[src/rtl/alu_instr_issuer_if.sv]
// Pin bundle between the host-side instruction issuer and its program/core/result peers.
// slave is the issuer's view; master is the host/core side that drives programs and results.
interface alu_instr_issuer_if #(
   parameter int ADDR_W = 4
);
   logic              prog_we;
   logic [ADDR_W-1:0] prog_addr;
   logic [2:0]        prog_rd;
   logic [2:0]        prog_rs1;
   logic [2:0]        prog_rs2;
   logic [3:0]        prog_func;
   logic              prog_wb;
   logic [ADDR_W:0]   prog_len;
   logic              start;
   logic              busy;
   logic              done;
   logic              halted;
   logic [15:0]       instr_out;
   logic [7:0]        result_in;
   logic              zero_in;
   logic              res_valid;
   logic              res_ready;
   logic [7:0]        res_data;
   logic              res_zero;
   logic [ADDR_W-1:0] res_idx;

   modport master (
      output prog_we, prog_addr, prog_rd, prog_rs1, prog_rs2, prog_func, prog_wb,
      output prog_len, start, result_in, zero_in, res_ready,
      input  busy, done, halted, instr_out, res_valid, res_data, res_zero, res_idx
   );

   modport slave (
      input  prog_we, prog_addr, prog_rd, prog_rs1, prog_rs2, prog_func, prog_wb,
      input  prog_len, start, result_in, zero_in, res_ready,
      output busy, done, halted, instr_out, res_valid, res_data, res_zero, res_idx
   );
endinterface

[src/rtl/alu_instr_issuer.sv]
// Issues a stored ALU program to the core as READ/EXEC pairs and streams each captured result.
// Latency: 2 cycles per instruction minimum; done pulses the cycle after the last EXEC.
// Backpressure: an unconsumed result holds the issuer in READ. ISSUER_ZERO_HALT_EN: stop on zero.
module alu_instr_issuer #(
   parameter int DEPTH  = 16,
   parameter int ADDR_W = 4
) (
   input  logic               clk,
   input  logic               rst,
   alu_instr_issuer_if.slave  bus
);

   typedef enum logic [1:0] {S_IDLE, S_READ, S_EXEC} state_t;

   state_t            state_q, state_d;
   logic [ADDR_W-1:0] pc_q;
   logic [ADDR_W:0]   len_q;
   logic              done_q;
   logic              res_valid_q;
   logic [7:0]        res_data_q;
   logic              res_zero_q;
   logic [ADDR_W-1:0] res_idx_q;

   logic [12:0]       slot_fld [DEPTH];
   logic [DEPTH-1:0]  slot_wb;

   logic [12:0]       cur_fld;
   logic              cur_wb;
   logic              last_instr;
   logic              zero_stop;
   logic              end_prog;
   logic              start_ok;
   logic              busy_c;
   logic [15:0]       instr_c;

   assign cur_fld    = slot_fld[pc_q];
   assign cur_wb     = slot_wb[pc_q];
   assign last_instr = ({1'b0, pc_q} == (len_q - (ADDR_W+1)'(1)));
   assign start_ok   = (state_q == S_IDLE) && bus.start;
   assign end_prog   = (state_q == S_EXEC) && (last_instr || zero_stop);

   // Program store is deliberately left out of reset; writes only land while idle.
   always_ff @(posedge clk) begin
      if (bus.prog_we && (state_q == S_IDLE)) begin
         slot_fld[bus.prog_addr] <= {bus.prog_rd, bus.prog_rs1, bus.prog_rs2, bus.prog_func};
         slot_wb[bus.prog_addr]  <= bus.prog_wb;
      end
   end

   always_ff @(posedge clk) begin
      if (rst) begin
         state_q <= S_IDLE;
      end else begin
         state_q <= state_d;
      end
   end

   always_comb begin
      state_d = state_q;
      case (state_q)
         S_IDLE: begin
            if (bus.start && (bus.prog_len != '0)) begin
               state_d = S_READ;
            end
         end
         S_READ: begin
            // The result register must be free (or draining now) before the next capture.
            if (!(res_valid_q && !bus.res_ready)) begin
               state_d = S_EXEC;
            end
         end
         S_EXEC: begin
            state_d = end_prog ? S_IDLE : S_READ;
         end
         default: state_d = S_IDLE;
      endcase
   end

   always_comb begin
      busy_c  = 1'b0;
      instr_c = 16'h0000;
      case (state_q)
         S_READ: begin
            busy_c  = 1'b1;
            instr_c = {cur_fld, 3'b000};
         end
         S_EXEC: begin
            busy_c  = 1'b1;
            instr_c = {cur_fld, (cur_wb ? 3'b011 : 3'b000)};
         end
         default: ;
      endcase
   end

   always_ff @(posedge clk) begin
      if (rst) begin
         pc_q        <= '0;
         len_q       <= '0;
         done_q      <= 1'b0;
         res_valid_q <= 1'b0;
         res_data_q  <= '0;
         res_zero_q  <= 1'b0;
         res_idx_q   <= '0;
      end else begin
         done_q <= (start_ok && (bus.prog_len == '0)) || end_prog;
         if (start_ok) begin
            pc_q  <= '0;
            len_q <= bus.prog_len;
         end else if ((state_q == S_EXEC) && !end_prog) begin
            pc_q <= pc_q + ADDR_W'(1);
         end
         if (state_q == S_EXEC) begin
            res_valid_q <= 1'b1;
            res_data_q  <= bus.result_in;
            res_zero_q  <= bus.zero_in;
            res_idx_q   <= pc_q;
         end else if (res_valid_q && bus.res_ready) begin
            res_valid_q <= 1'b0;
         end
      end
   end

`ifdef ISSUER_ZERO_HALT_EN
   logic halted_q;

   always_ff @(posedge clk) begin
      if (rst) begin
         halted_q <= 1'b0;
      end else if (start_ok) begin
         halted_q <= 1'b0;
      end else if ((state_q == S_EXEC) && bus.zero_in) begin
         halted_q <= 1'b1;
      end
   end

   assign zero_stop  = bus.zero_in;
   assign bus.halted = halted_q;
`else
   assign zero_stop  = 1'b0;
   assign bus.halted = 1'b0;
`endif

   assign bus.busy      = busy_c;
   assign bus.done      = done_q;
   assign bus.instr_out = instr_c;
   assign bus.res_valid = res_valid_q;
   assign bus.res_data  = res_data_q;
   assign bus.res_zero  = res_zero_q;
   assign bus.res_idx   = res_idx_q;

endmodule

[src/flat_wrapper.sv]
// flat-port wrapper written by rule: the top's interface ports become plain ports
module alu_instr_issuer_flat 
#(
   parameter int DEPTH  = 16,
   parameter int ADDR_W = 4
)
  (clk, rst, bus_prog_we, bus_prog_addr, bus_prog_rd, bus_prog_rs1, bus_prog_rs2, bus_prog_func, bus_prog_wb, bus_prog_len, bus_start, bus_result_in, bus_zero_in, bus_res_ready, bus_busy, bus_done, bus_halted, bus_instr_out, bus_res_valid, bus_res_data, bus_res_zero, bus_res_idx);
  alu_instr_issuer_if #(.ADDR_W(ADDR_W)) bus_i ();
  input  logic clk;
  input  logic rst;
  input wire logic [$bits(bus_i.prog_we)-1:0] bus_prog_we;
  input wire logic [$bits(bus_i.prog_addr)-1:0] bus_prog_addr;
  input wire logic [$bits(bus_i.prog_rd)-1:0] bus_prog_rd;
  input wire logic [$bits(bus_i.prog_rs1)-1:0] bus_prog_rs1;
  input wire logic [$bits(bus_i.prog_rs2)-1:0] bus_prog_rs2;
  input wire logic [$bits(bus_i.prog_func)-1:0] bus_prog_func;
  input wire logic [$bits(bus_i.prog_wb)-1:0] bus_prog_wb;
  input wire logic [$bits(bus_i.prog_len)-1:0] bus_prog_len;
  input wire logic [$bits(bus_i.start)-1:0] bus_start;
  input wire logic [$bits(bus_i.result_in)-1:0] bus_result_in;
  input wire logic [$bits(bus_i.zero_in)-1:0] bus_zero_in;
  input wire logic [$bits(bus_i.res_ready)-1:0] bus_res_ready;
  output wire logic [$bits(bus_i.busy)-1:0] bus_busy;
  output wire logic [$bits(bus_i.done)-1:0] bus_done;
  output wire logic [$bits(bus_i.halted)-1:0] bus_halted;
  output wire logic [$bits(bus_i.instr_out)-1:0] bus_instr_out;
  output wire logic [$bits(bus_i.res_valid)-1:0] bus_res_valid;
  output wire logic [$bits(bus_i.res_data)-1:0] bus_res_data;
  output wire logic [$bits(bus_i.res_zero)-1:0] bus_res_zero;
  output wire logic [$bits(bus_i.res_idx)-1:0] bus_res_idx;
  assign bus_i.prog_we = bus_prog_we;
  assign bus_i.prog_addr = bus_prog_addr;
  assign bus_i.prog_rd = bus_prog_rd;
  assign bus_i.prog_rs1 = bus_prog_rs1;
  assign bus_i.prog_rs2 = bus_prog_rs2;
  assign bus_i.prog_func = bus_prog_func;
  assign bus_i.prog_wb = bus_prog_wb;
  assign bus_i.prog_len = bus_prog_len;
  assign bus_i.start = bus_start;
  assign bus_i.result_in = bus_result_in;
  assign bus_i.zero_in = bus_zero_in;
  assign bus_i.res_ready = bus_res_ready;
  assign bus_busy = bus_i.busy;
  assign bus_done = bus_i.done;
  assign bus_halted = bus_i.halted;
  assign bus_instr_out = bus_i.instr_out;
  assign bus_res_valid = bus_i.res_valid;
  assign bus_res_data = bus_i.res_data;
  assign bus_res_zero = bus_i.res_zero;
  assign bus_res_idx = bus_i.res_idx;
  alu_instr_issuer #(.DEPTH(DEPTH), .ADDR_W(ADDR_W)) u_core (.clk(clk), .rst(rst), .bus(bus_i));
endmodule
[config.mk]
export PLATFORM = ihp-sg13g2
export DESIGN_NAME = alu_instr_issuer_flat
export DESIGN_NICKNAME = d
export VERILOG_FILES = /design/src/rtl/alu_instr_issuer_if.sv /design/src/rtl/alu_instr_issuer.sv /design/src/flat_wrapper.sv
export SDC_FILE = /design/constraint.sdc
export NUM_CORES = 1
export LEC_CHECK = 0
export ABC_CLOCK_PERIOD_IN_PS = 1600
export BUFFER_PORTS_ARGS = -buffer_cell sg13g2_buf_2
export CORE_MARGIN = 24
export CORE_UTILIZATION = 60
export CTS_CLUSTER_SIZE = 8
export DETAILED_ROUTE_END_ITERATION = 16
export HOLD_SLACK_MARGIN = 0.06
export PLACE_DENSITY = 0.89
export SLEW_MARGIN = 40
export SYNTH_ARGS = -nofsm -noshare
export SYNTH_HDL_FRONTEND = slang
export SYNTH_SLANG_ARGS = --single-unit
[constraint.sdc]
create_clock -name clk -period 1.6 [get_ports clk]
set_input_delay 0.08 -clock clk [delete_from_list [all_inputs] [get_ports clk]]
set_output_delay 0.08 -clock clk [all_outputs]
set_load 0.05 [all_outputs]
## Yosys cells after proc, flatten, opt, wreduce, memory -nomap -nowiden

Memories as Yosys holds them, arrays and structs flattened. A register that Yosys moved wholly into a read port is not among the register bits.
Index checks and enable logic that the tools add are counted.

| cells by class | value |
|---|---|
| order comparisons | 3 |
| reductions and logical operators | 19 |
| eq/ne operators | 5 |
| mux-type cells | 18 |
| add/sub/neg operators | 2 |

Operator list:

| cell | count |
|---|---|
| $pmux W16 S2 | 1 |
| $bwmux W16 | 1 |
| $lt A4 B5 Y1 const B | 2 |
| $logic_and A1 B1 Y1 | 9 |
| $mux W1 | 8 |
| $mux W4 | 2 |
| $mux W2 | 3 |
| $pmux W2 S3 | 1 |
| $eq A4 B5 Y1 | 1 |
| $logic_not A5 Y1 | 1 |
| $reduce_bool A5 Y1 | 1 |
| $sub A5 B1 Y5 const B | 1 |
| $add A4 B1 Y4 const B | 1 |
| $bmux W1 S4 | 1 |
| $demux W1 S4 | 1 |
| $ge A4 B1 Y1 const B | 1 |
| $ne A2 B2 Y1 const B | 2 |
| $reduce_or A2 Y1 | 2 |
| $eq A2 B1 Y1 const B | 1 |
| $eq A2 B2 Y1 const B | 1 |
| $logic_not A1 Y1 | 2 |
| $logic_not A2 Y1 | 1 |
| $reduce_and A2 Y1 | 1 |
| $reduce_bool A2 Y1 | 1 |
| $logic_or A1 B1 Y1 | 1 |

| storage, ports and cells | value |
|---|---|
| bits in writable memories | 208 |
| register bits after elaboration | 42 |
| logic and storage cells | 57 |
| memories | 1 |

Memories:

| memory | words | bits a word | rd ports | clocked after Yosys merged registers in | write ports | RTL line | RTL |
|---|---|---|---|---|---|---|---|
| u_core.slot_fld | 16 | 13 | 1 | 1 | 1 | alu_instr_issuer.sv:24 | `logic [12:0] slot_fld [DEPTH];` |

## Depth between registers and ports, before layout

Gate-level depths: netlist of run 1.

| depth | value |
|---|---|
| depth in word-level cells | 7 |
| mapped depth | 9 |
| gate-level depth less buffers | 5 |

## Worst setup path before layout of run 1

Ideal clock, no wire load.

| timing path | value |
|---|---|
| kind | register to output |
| from | reg (tool-made name) |
| to | out bus_instr_out[10] |
| path slack | 0.310 ns |
| required time | 1.520 ns |
| buffers on the path | 2 |
| arrival | 1.210 ns |
| cell stages (with the launch flop) | 6 |
| cell sequence | dfrbpq_1 -> buf_2 -> buf_2 -> mux4_1 -> mux4_1 -> nor2b_1 |

RTL lines:

| what | RTL line | RTL |
|---|---|---|
| end: declaration | flat_wrapper.sv:26 | `output wire logic [$bits(bus_i.instr_out)-1:0] bus_instr_out;` |

==> metrics.md, run 1 <==
| Metric | Value |
|---|---|
| Setup WS pre-CTS | `203 ps` |
| Ant. Diodes | `0` |
| Post-route minimum period | `roughly 1600 ps` |
| Drt drc | `0` |
| CP Max Fanout | `6` |
| CTS Sinks | `254` |
| Rel. slew slack | `83.9%` |
| Maximum operating frequency | `around 640 MHz` |
| Dpl hpwl | `between 20,000 and 30,000 um` |
| Die X | `238 um` |
| DP Area | `24,100 sq um` |
| Post-synthesis xor/xnor area fraction | `0.0668%` |
| Post-Syn Area | `roughly 22,000 sq um` |
| # Taps | `0` |
| Pwr/cell area | `689 nW/um^2` |
| Iteration count of the initial detailed-routing pass | `4` |
| CP required | `1520 ps` |
| Largest net degree at the start of global routing | `9` |
| Most used DFF post-synth | `dfrbpq_1` |
| # rows | `49` |
| Top post-synthesis cells by area | `dfrbpq_1, mux2_1, mux4_1, buf_1, buf_8` |
| Seq/Total Area, Yosys | `57.3%` |
| Global-route wire length before repair | `roughly 60,000 um` |
| Measured slew at the worst slew-check pin | `roughly 400 ps` |
| Most common cell in the netlist | `dfrbpq_1` |
| Arrival time at the worst endpoint | `between 1000 and 1500 ps` |
| Largest family of logic cells by synthesized area | `multiplexers` |
| Setup violators final | `0` |
| Simple logic cell fraction of the synthesized area | `5.40%` |
| Crit share post-route | `roughly 98%` |
| Dominant cell type by area after synthesis | `dfrbpq_1` |
| Worst-case reg-to-reg path depth | `6` |
| Final worst slack | `28.8 ps` |
| Core area | `between 30,000 and 40,000 sq um` |
| Number of vias per cell | `a little over 6` |
| Cell count after synthesis | `between 800 and 900` |
| Routed WL per cell | `33.2 um` |
| Max VDD drop | `0.00971 V` |
| Startpoint types | `register` |
| Hold path depth | `3` |
| Initial DRC count | `roughly 540` |
| Gr usage total | `under 10%` |
| Initial antenna violation count | `0` |
| Final Hold Violating Endpoints | `0` |
| Die Span Y | `238 um` |
| Mean post-synth cell area | `26.8 sq um` |
| Initial Utilization | `61.7%` |
| CTS tree | `built` |
| Grt total ovfl | `0` |
| CTS Buffer Depth | `3` |
| Critical path type | `reg2out` |
| CTS Buf Count | `~40` |
| Final core occ | `roughly 75%` |
| Worst skew pair latency | `around 290 ps` |
| Post-synth cell types | `33` |
| Full die area | `between 50,000 and 60,000 sq um` |
| Area fraction in compound gates after synthesis | `1.13%` |
| CP Capture Type | `output pin` |
| Metal4 wire len | `889 um` |
| Final slew viol count | `0` |
| Routed wl Metal3 | `16,800 um` |
| Area Overhead vs Synth | `21.8%` |
| H-Tree Depth | `3` |
| Routability cong. | `0.507` |
| Post-synthesis mux area share | `31.5%` |
| Vias in the first global route | `7,911` |
| IO Port Bufs | `67` |
| P_leak | `778 nW` |
| Antenna-violating nets left | `0` |
| Yosys reg bits | `254` |
| I/O pins | `70` |
| Via count | `about 7,500` |
| Share of the synthesized area in the top cell type | `a little under three fifths` |
| Fraction of layout cells with a size suffix above 1 | `13.3%` |
| Final Skew | `about 11 ps` |
| YS warnings | `1` |
| Reg clk slew, reported paths | `approximately 20 ps` |
| Metal2 wire length | `22,900 um` |
| Routed wire length | `40,600 um` |
| Final non-filler cell area | `between 20,000 and 30,000 sq um` |
| Unrepaired setup endpoints after global routing | `true` |
| Max-fanout violation count | `0` |
| Clk root buf | `buf_8` |
| Max-Cap Viols | `0` |
| Final setup TNS | `0 ps` |
| Status | `complete, no violations` |
| Post-synth top cells | `dfrbpq_1, mux2_1, mux4_1` |
| # nets final | `1,259` |
| Min-delay worst type | `in2reg` |
## metal layers
layer / share of wire (%) / vias up / track usage (%)
Metal2: 57 / 3549 / 24.7
Metal5: 0 / - / 0
Metal3: 41 / 157 / 13.8
Metal4: 2.2 / 0 / 0.136
Metal1: - / 3779 / -
## cell type report
cell class	count	area, sq um
Sequential cell	254	12400
Fill cell	1217	8750
Multi-Input combinational cell	456	8280
Timing Repair Buffer	207	2170
Tie cell	256	1860
Clock buffer	41	1660
Inverter	6	32.7
Clock inverter	1	7.26
## worst paths after layout
kind	slack, ps	endpoint	start
worst max-delay path	30	bus_instr_out[7]	register
worst min register to register	300	u_core.bus.res_idx[2]	u_core.bus.res_idx[2]
worst min-delay path	110	u_core.slot_fld[12][12]	bus_prog_addr[0]
worst max register to register	120	u_core.slot_fld[5][0]	u_core.state_q[0]
## logic make-up after synthesis
group | count (synthesis)
multiplexers | 300
flip-flops | 254
AND/OR/NAND/NOR | 129
buffers and inverters | 99
AO/OA/AOI/OAI | 26
other | 2
XOR/XNOR | 1
## sequential cells by signal (all words and copies together) (netlist names), named ones only
signal,cells
u_core.state_q,2
u_core.bus.done,1
u_core.pc_q,4
u_core.bus.res_idx,4
u_core.bus.res_data,8
u_core.bus.res_valid,1
u_core.len_q,5
u_core.slot_wb,16
u_core.bus.res_zero,1
u_core.slot_fld,208
## where the power goes
group          internal [mW]  switching (mW)  total, mW
combinational           1.26           0.693       1.95
sequential              10.6           0.585       11.2
clock                   3.32            1.81       5.13
total                   15.1            3.09       18.2
## stage by stage
step	cells	power [mW]	hold slack, ps
finish	1221	18.2	112
global placement	1145	12.9	236
detailed placement	1145	13.0	242
floorplan	1065	12.5	186
CTS	1220	18.2	62.1
global route	1221	18.7	103
## repair_timing
action	CTS	global route
hold buffers	33	1
setup buffers	0	0
endpoints found under the hold margin	58	1
gates resized for setup	14	9
endpoints found under the setup margin	11	15
## cell usage in the layout (no fill, tap or decap), types with 21 or more instances in the layout
cell type / netlist / final
a21oi_1: 21 / 21
dlygate4sd3_1: 0 / 34
tiehi: 1 / 254
buf_16: 0 / 32
buf_2: 22 / 85
nand2_1: 35 / 35
buf_1: 55 / 70
mux4_1: 70 / 70
dfrbpq_1: 254 / 251
mux2_1: 230 / 230
## critical path, stage by stage (launching register included)
cell      delay (ps)
dfrbpq_1         220
buf_4            150
buf_4            150
mux4_1           140
mux4_1           210
nor2b_1          160
buf_4            170
No activity file was read; power rests on OpenSTA's default activity.
==> run 2, diff against run 1 <==
Settings changed: ABC_CLOCK_PERIOD_IN_PS 1600 to 1300, CORE_UTILIZATION 60 to 54, CTS_BUF_LIST set to sg13g2_buf_16, PLACE_DENSITY 0.89 to 0.85.
Clock period 1.6 ns to 1.3 ns, I/O delays scaled along.
==> run 2 against run 1 <==
The flow now finishes with violations (setup timing). Combinational power is 30% higher. Die area is 8.8% higher. Total power is 27% higher. Final area is 3.3% higher. Routed wire length is 0.40% higher.
==> metrics.md, run 2 (synthesis results as in run 1) <==
| Metric | Value |
|---|---|
| Worst skew pair latency | `260 ps` |
| Via count | `about 7,400` |
| Initial DRC count | `449` |
| Routability cong. | `0.482` |
| Dpl hpwl | `29,200 um` |
| Arrival time at the worst endpoint | `1310 ps` |
| Reg with most FFs | `u_core.slot_fld` |
| Max VDD drop | `0.0126 V` |
| CTS Sinks | `254` |
| Initial Utilization | `a little under three fifths` |
| Max FFs per register | `208` |
| Die Span Y | `249 um` |
| Initial antenna violation count | `0` |
| Total power | `23.2 mW` |
| Most common cell after layout, fill and taps aside | `tiehi` |
| Reg clk slew, reported paths | `20 ps` |
| Pwr/cell area | `848 nW/um^2` |
| CTS Buf Count | `41` |
| Startpoint types | `register` |
| CTS tree | `built` |
| Cells after DPL | `1,153` |
| CP required | `1240 ps` |
| Final Skew | `7.55 ps` |
| Grt total ovfl | `0` |
| Core area | `39,300 sq um` |
| # nets final | `roughly 1,300` |
| CP delay by family, top | `multiplexers` |
| Area Overhead vs Synth | `25.8%` |
| Fillers | `1,543` |
| Final core occ | `between 60% and 70%` |
| IO Port Bufs | `67` |
| # rows | `52` |
| # Taps | `0` |
| Hold path depth | `2` |
| Worst path buffer plus inverter count | `3` |
| Fraction of layout cells with a size suffix above 1 | `between 15 and 20%` |
| Status | `complete, but fails checks` |
| Unrepaired setup endpoints after global routing | `true` |
| Failing checks | `setup timing` |
| Crit share post-route | `106%` |
| Clk root buf | `buf_16` |
| Final non-filler cell area | `between 20,000 and 30,000 sq um` |
| Slowest CP cell | `mux4_1` |
| Crit path cell chain | `buf_8 -> buf_8 -> mux4_1 -> mux4_1 -> nor2b_2 -> buf_8` |
| I/O pins | `70` |
| Die X | `249 um` |
| Vias in the first global route | `7,995` |
| Final worst slack | `-73.9 ps` |
| Final Non-Filler Cells | `1,232` |
| Largest net degree at the start of global routing | `9` |
| CTS Buffer Depth | `3` |
| Post-route minimum period | `about 1400 ps` |
| Routed wl Metal3 | `16,600 um` |
| Hold Crit Start | `bus_prog_rd[2]` |
| Metal4 wire len | `727 um` |
| Final Hold Violating Endpoints | `0` |
| Drt drc | `0` |
| Routed wire length | `40,700 um` |
| Maximum operating frequency | `between 700 and 800 MHz` |
| CP Capture Type | `output pin` |
| Metal2 wire length | `23,400 um` |
| Largest stage delay, worst path | `about 240 ps` |
| Setup WS pre-CTS | `15.0 ps` |
| Commonest cells after routing, fill and taps aside | `tiehi, dfrbpq_1, mux2_1, buf_2, mux4_1` |
| Worst-case reg-to-reg path depth | `6` |
| Iteration count of the initial detailed-routing pass | `4` |
| WHS Endpoint | `u_core.slot_fld[13][12]` |
| P_leak | `1000 nW` |
| Register-to-register setup slack | `50 ps` |
| Number of vias per cell | `5.98` |
| DP Area | `24,400 sq um` |
| Worst flop-to-flop path startpoint | `u_core.state_q[1]` |
| Setup violators final | `13` |
| Antenna-violating nets left | `0` |
| Max-fanout violation count | `0` |
| Final setup TNS | `-600 ps` |
| Critical path's most frequent cell | `buf_8` |
| Ant. Diodes | `0` |
| Critical path type | `reg2out` |
| H-Tree Depth | `3` |
| Rel. slew slack | `91.5%` |
| Full die area | `61,800 sq um` |
| Min-delay worst type | `in2reg` |
| Routed WL per cell | `33.1 um` |
| CP Max Fanout | `6` |
| Measured slew at the worst slew-check pin | `213 ps` |
| End of the worst register-to-register path | `u_core.len_q[4]` |
| Max-Cap Viols | `0` |
| Gr usage total | `8.70%` |
| Global-route wire length before repair | `61,900 um` |
| Fin Hold WS | `87.1 ps` |
| Final slew viol count | `0` |
run 2: routing by layer:
layer / vias up / GRT usage [%] / share of wire (%)
Metal1: 3807 / - / -
Metal2: 3439 / 23.0 / 57
Metal3: 121 / 12.9 / 41
Metal4: 0 / 0.0210 / 1.8
Metal5: - / 0 / 0
run 2: worst max path at each step:
stage / startpoint / slack [ps] / cells after the start / endpoint
floorplan: register / 20 / 5 / bus_instr_out[10]
global route: register / -140 / 6 / bus_instr_out[9]
finish: register / -70 / 6 / bus_instr_out[6]
detailed placement: register / 20 / 6 / bus_instr_out[15]
CTS: register / -100 / 6 / bus_instr_out[3]
global placement: register / 30 / 6 / bus_instr_out[5]
run 2: what timing repair did:
action / CTS / global route
setup buffers: 6 / 0
pin swaps: 0 / 0
gates resized for setup: 60 / 18
cloned: 0 / 0
endpoints found under the setup margin: 15 / 23
endpoints found under the hold margin: 57 / 0
hold buffers: 31 / 0
run 2: layout make-up:
type,instances,area [sq um],share of cell area (%)
clock buffer,41,1860,6.81
clock inverter,1,7.26,0.0266
inverter,6,32.7,0.120
multi-input combinational,456,8320,30.5
sequential,254,12500,45.6
tie,256,1860,6.80
timing repair buffer,218,2800,10.2
run 2: where the power goes:
| part | internal, mW | total [mW] | switching [mW] |
|---|---|---|---|
| Sequential | 13.0 | 13.7 | 0.715 |
| Clock | 4.59 | 6.92 | 2.33 |
| Combinational | 1.65 | 2.53 | 0.871 |
| Total | 19.3 | 23.2 | 3.91 |
==> run 3, diff against run 2 <==
Settings changed: GPL_ROUTABILITY_DRIVEN set to 0, REMOVE_ABC_BUFFERS set to 1.
==> run 3 against run 2 <==
The run still ends with setup timing unresolved. Sequential share of layout area decreased by 0.30 points. Global-route usage fell by 0.18 points. Setup slack worse by 29 ps. Critical endpoint is now bus_instr_out[12]. Non-clock buffer count up 16. First-iteration DRC count grew 22%. Critical path depth is 1 higher. Clock power barely moved.
==> metrics.md, run 3 (synthesis results as in run 1) <==
| Metric | Value |
|---|---|
| Status | `complete, but fails checks` |
| Failing checks | `setup timing` |
| Grt total ovfl | `0` |
| Hold Crit Start | `rst` |
| Rel. slew slack | `about nine tenths` |
| Register-to-register setup slack | `60 ps` |
| CTS tree | `built` |
| Max-fanout violation count | `0` |
| Hold path depth | `3` |
| Reg clk slew, reported paths | `approximately 20 ps` |
| IO Port Bufs | `67` |
| Core area | `39,300 sq um` |
| Crit path cell chain | `buf_16 -> buf_16 -> buf_16 -> mux4_1 -> mux4_1 -> nor2b_2 -> buf_8` |
| Arrival time at the worst endpoint | `between 1000 and 1500 ps` |
| CP required | `1240 ps` |
| Internal Power | `19.3 mW` |
| Final non-filler cell area | `27,500 sq um` |
| Clock power frac | `29.8%` |
| I/O pins | `70` |
| H-Tree Depth | `3` |
| Initial DRC count | `550` |
| Die X | `249 um` |
| Max-Cap Viols | `0` |
| Commonest cells after routing, fill and taps aside | `tiehi, dfrbpq_1, mux2_1, buf_2, mux4_1` |
| CTS Buf Count | `41` |
| Final worst slack | `-103 ps` |
| Net Sw Power | `slightly below 4 mW` |
| # nets final | `1,286` |
| Worst skew pair latency | `250 ps` |
| Setup WS pre-CTS | `around 22 ps` |
| Final Skew | `6.01 ps` |
| Largest net degree at the start of global routing | `9` |
| Measured slew at the worst slew-check pin | `about 230 ps` |
| Fin Hold WS | `121 ps` |
| CTS Sinks | `254` |
| Area Overhead vs Synth | `26.6%` |
| Max VDD drop | `0.0116 V` |
| Gr usage total | `8.52%` |
| Initial Utilization | `about 55%` |
| Largest stage delay, worst path | `between 200 and 250 ps` |
| Unrepaired setup endpoints after global routing | `true` |
| Drt drc | `0` |
| Net Sw Frac | `between 10% and 20%` |
| Global-route wire length before repair | `~60,000 um` |
| Startpoint types | `register` |
| Worst-case reg-to-reg path depth | `5` |
| Setup violators final | `13` |
| # Taps | `0` |
| Dpl hpwl | `29,000 um` |
| Antenna-violating nets left | `0` |
| Iteration count of the initial detailed-routing pass | `4` |
| DP Area | `24,400 sq um` |
| Critical path type | `reg2out` |
| Max FFs per register | `208` |
| Post-route minimum period | `1400 ps` |
| Routed WL per cell | `32.5 um` |
| Final core occ | `~70%` |
| Via count | `around 7,400` |
| Reg with most FFs | `u_core.slot_fld` |
| Pwr/cell area | `approximately 840 nW/um^2` |
| Power share of the sequential group | `59.2%` |
| Crit share post-route | `108%` |
| Clk root buf | `buf_16` |
| Fillers | `between 1,500 and 2,000` |
| Maximum operating frequency | `713 MHz` |
| Worst flop-to-flop path startpoint | `u_core.state_q[1]` |
| Slowest CP cell | `dfrbpq_2` |
| Final slew viol count | `0` |
| P_leak | `between 900 and 1000 nW` |
| Routed wire length | `approximately 41,000 um` |
| Initial antenna violation count | `0` |
| Most common cell after layout, fill and taps aside | `tiehi` |
| Ant. Diodes | `0` |
| WHS Endpoint | `u_core.bus.res_data[7]` |
| Die Span Y | `249 um` |
| Fraction of layout cells with a size suffix above 1 | `16.3%` |
| Full die area | `61,800 sq um` |
| CTS Buffer Depth | `3` |
| Final Hold Violating Endpoints | `0` |
| Critical path's most frequent cell | `buf_16` |
| CP Capture Type | `output pin` |
| CP Max Fanout | `8` |
| Number of vias per cell | `~6.0` |
| # rows | `52` |
| Vias in the first global route | `slightly below 8,000` |
| End of the worst register-to-register path | `u_core.slot_fld[3][6]` |
| Logic gate share of total power | `11.0%` |
| Min-delay worst type | `in2reg` |
==> run 3: cell types whose count changed in the layout (fill, tap and decap cells not counted), sizes merged <==
cell and delta:
buf +13, dlygate4sd3 +3
==> run 3: worst max-delay path by stage <==
stage                              to  slack (ps)               from
5_1_grt             bus_instr_out[12]        -190           register
3_3_place_gp   u_core.slot_fld[1][10]          50  u_core.state_q[1]
3_5_place_dp    u_core.slot_fld[1][1]          20  u_core.state_q[1]
2_1_floorplan       bus_instr_out[11]       -1330           register
4_1_cts             bus_instr_out[12]        -150           register
6_report            bus_instr_out[12]        -100           register
==> run 3: area by class of cell <==
class                      instances  area (sq um)  area share (%)
timing repair buffer             234          2960            10.8
multi-input combinational        456          8330            30.3
clock inverter                     1          7.26          0.0264
tie                              256          1860            6.76
inverter                           6          32.7           0.119
clock buffer                      41          1860            6.76
sequential                       254         12400            45.3
==> run 3: metal layers <==
layer   share of wire, %  wire (um)  track usage, %  up-vias
Metal4               3.6       1470          0.0771        0
Metal2                55      22500            22.3     3413
Metal1                 -          -               -     3832
Metal3                41      16600            12.7      200
Metal5                 0          0               0        -
==> run 3: power by group through the flow <==
stage	Sequential, mW	Combinational [mW]	Clock (mW)
after global routing	13.8	2.71	7.17
after detailed placement	13.8	2.27	0
final	13.7	2.53	6.89
after CTS	13.7	2.47	6.90
after floorplan	13.5	1.79	0
after global placement	13.7	2.20	0
==> run 3: metrics by stage <==
step	TNS, ps	std cells	power [mW]
2_1_floorplan	-28470	972	15.3
3_3_place_gp	0	1162	15.9
3_5_place_dp	0	1162	16.0
4_1_cts	-1440	1245	23.1
5_1_grt	-2250	1248	23.7
6_report	-919	1248	23.1
==> run 3: timing repair <==
action | CTS | global route
gates resized for setup | 58 | 30
endpoints found under the setup margin | 21 | 108
pin swaps | 1 | 5
hold endpoints to repair | 49 | 0
hold buffers | 34 | 0
setup buffers | 7 | 4
==> run 3: critical path: cells and delay by family (launching register included) <==
kind	cells	cell delay (ps)
multiplexers	2	410
buffers and inverters	4	360
flip-flops	1	220
AND/OR/NAND/NOR	1	100
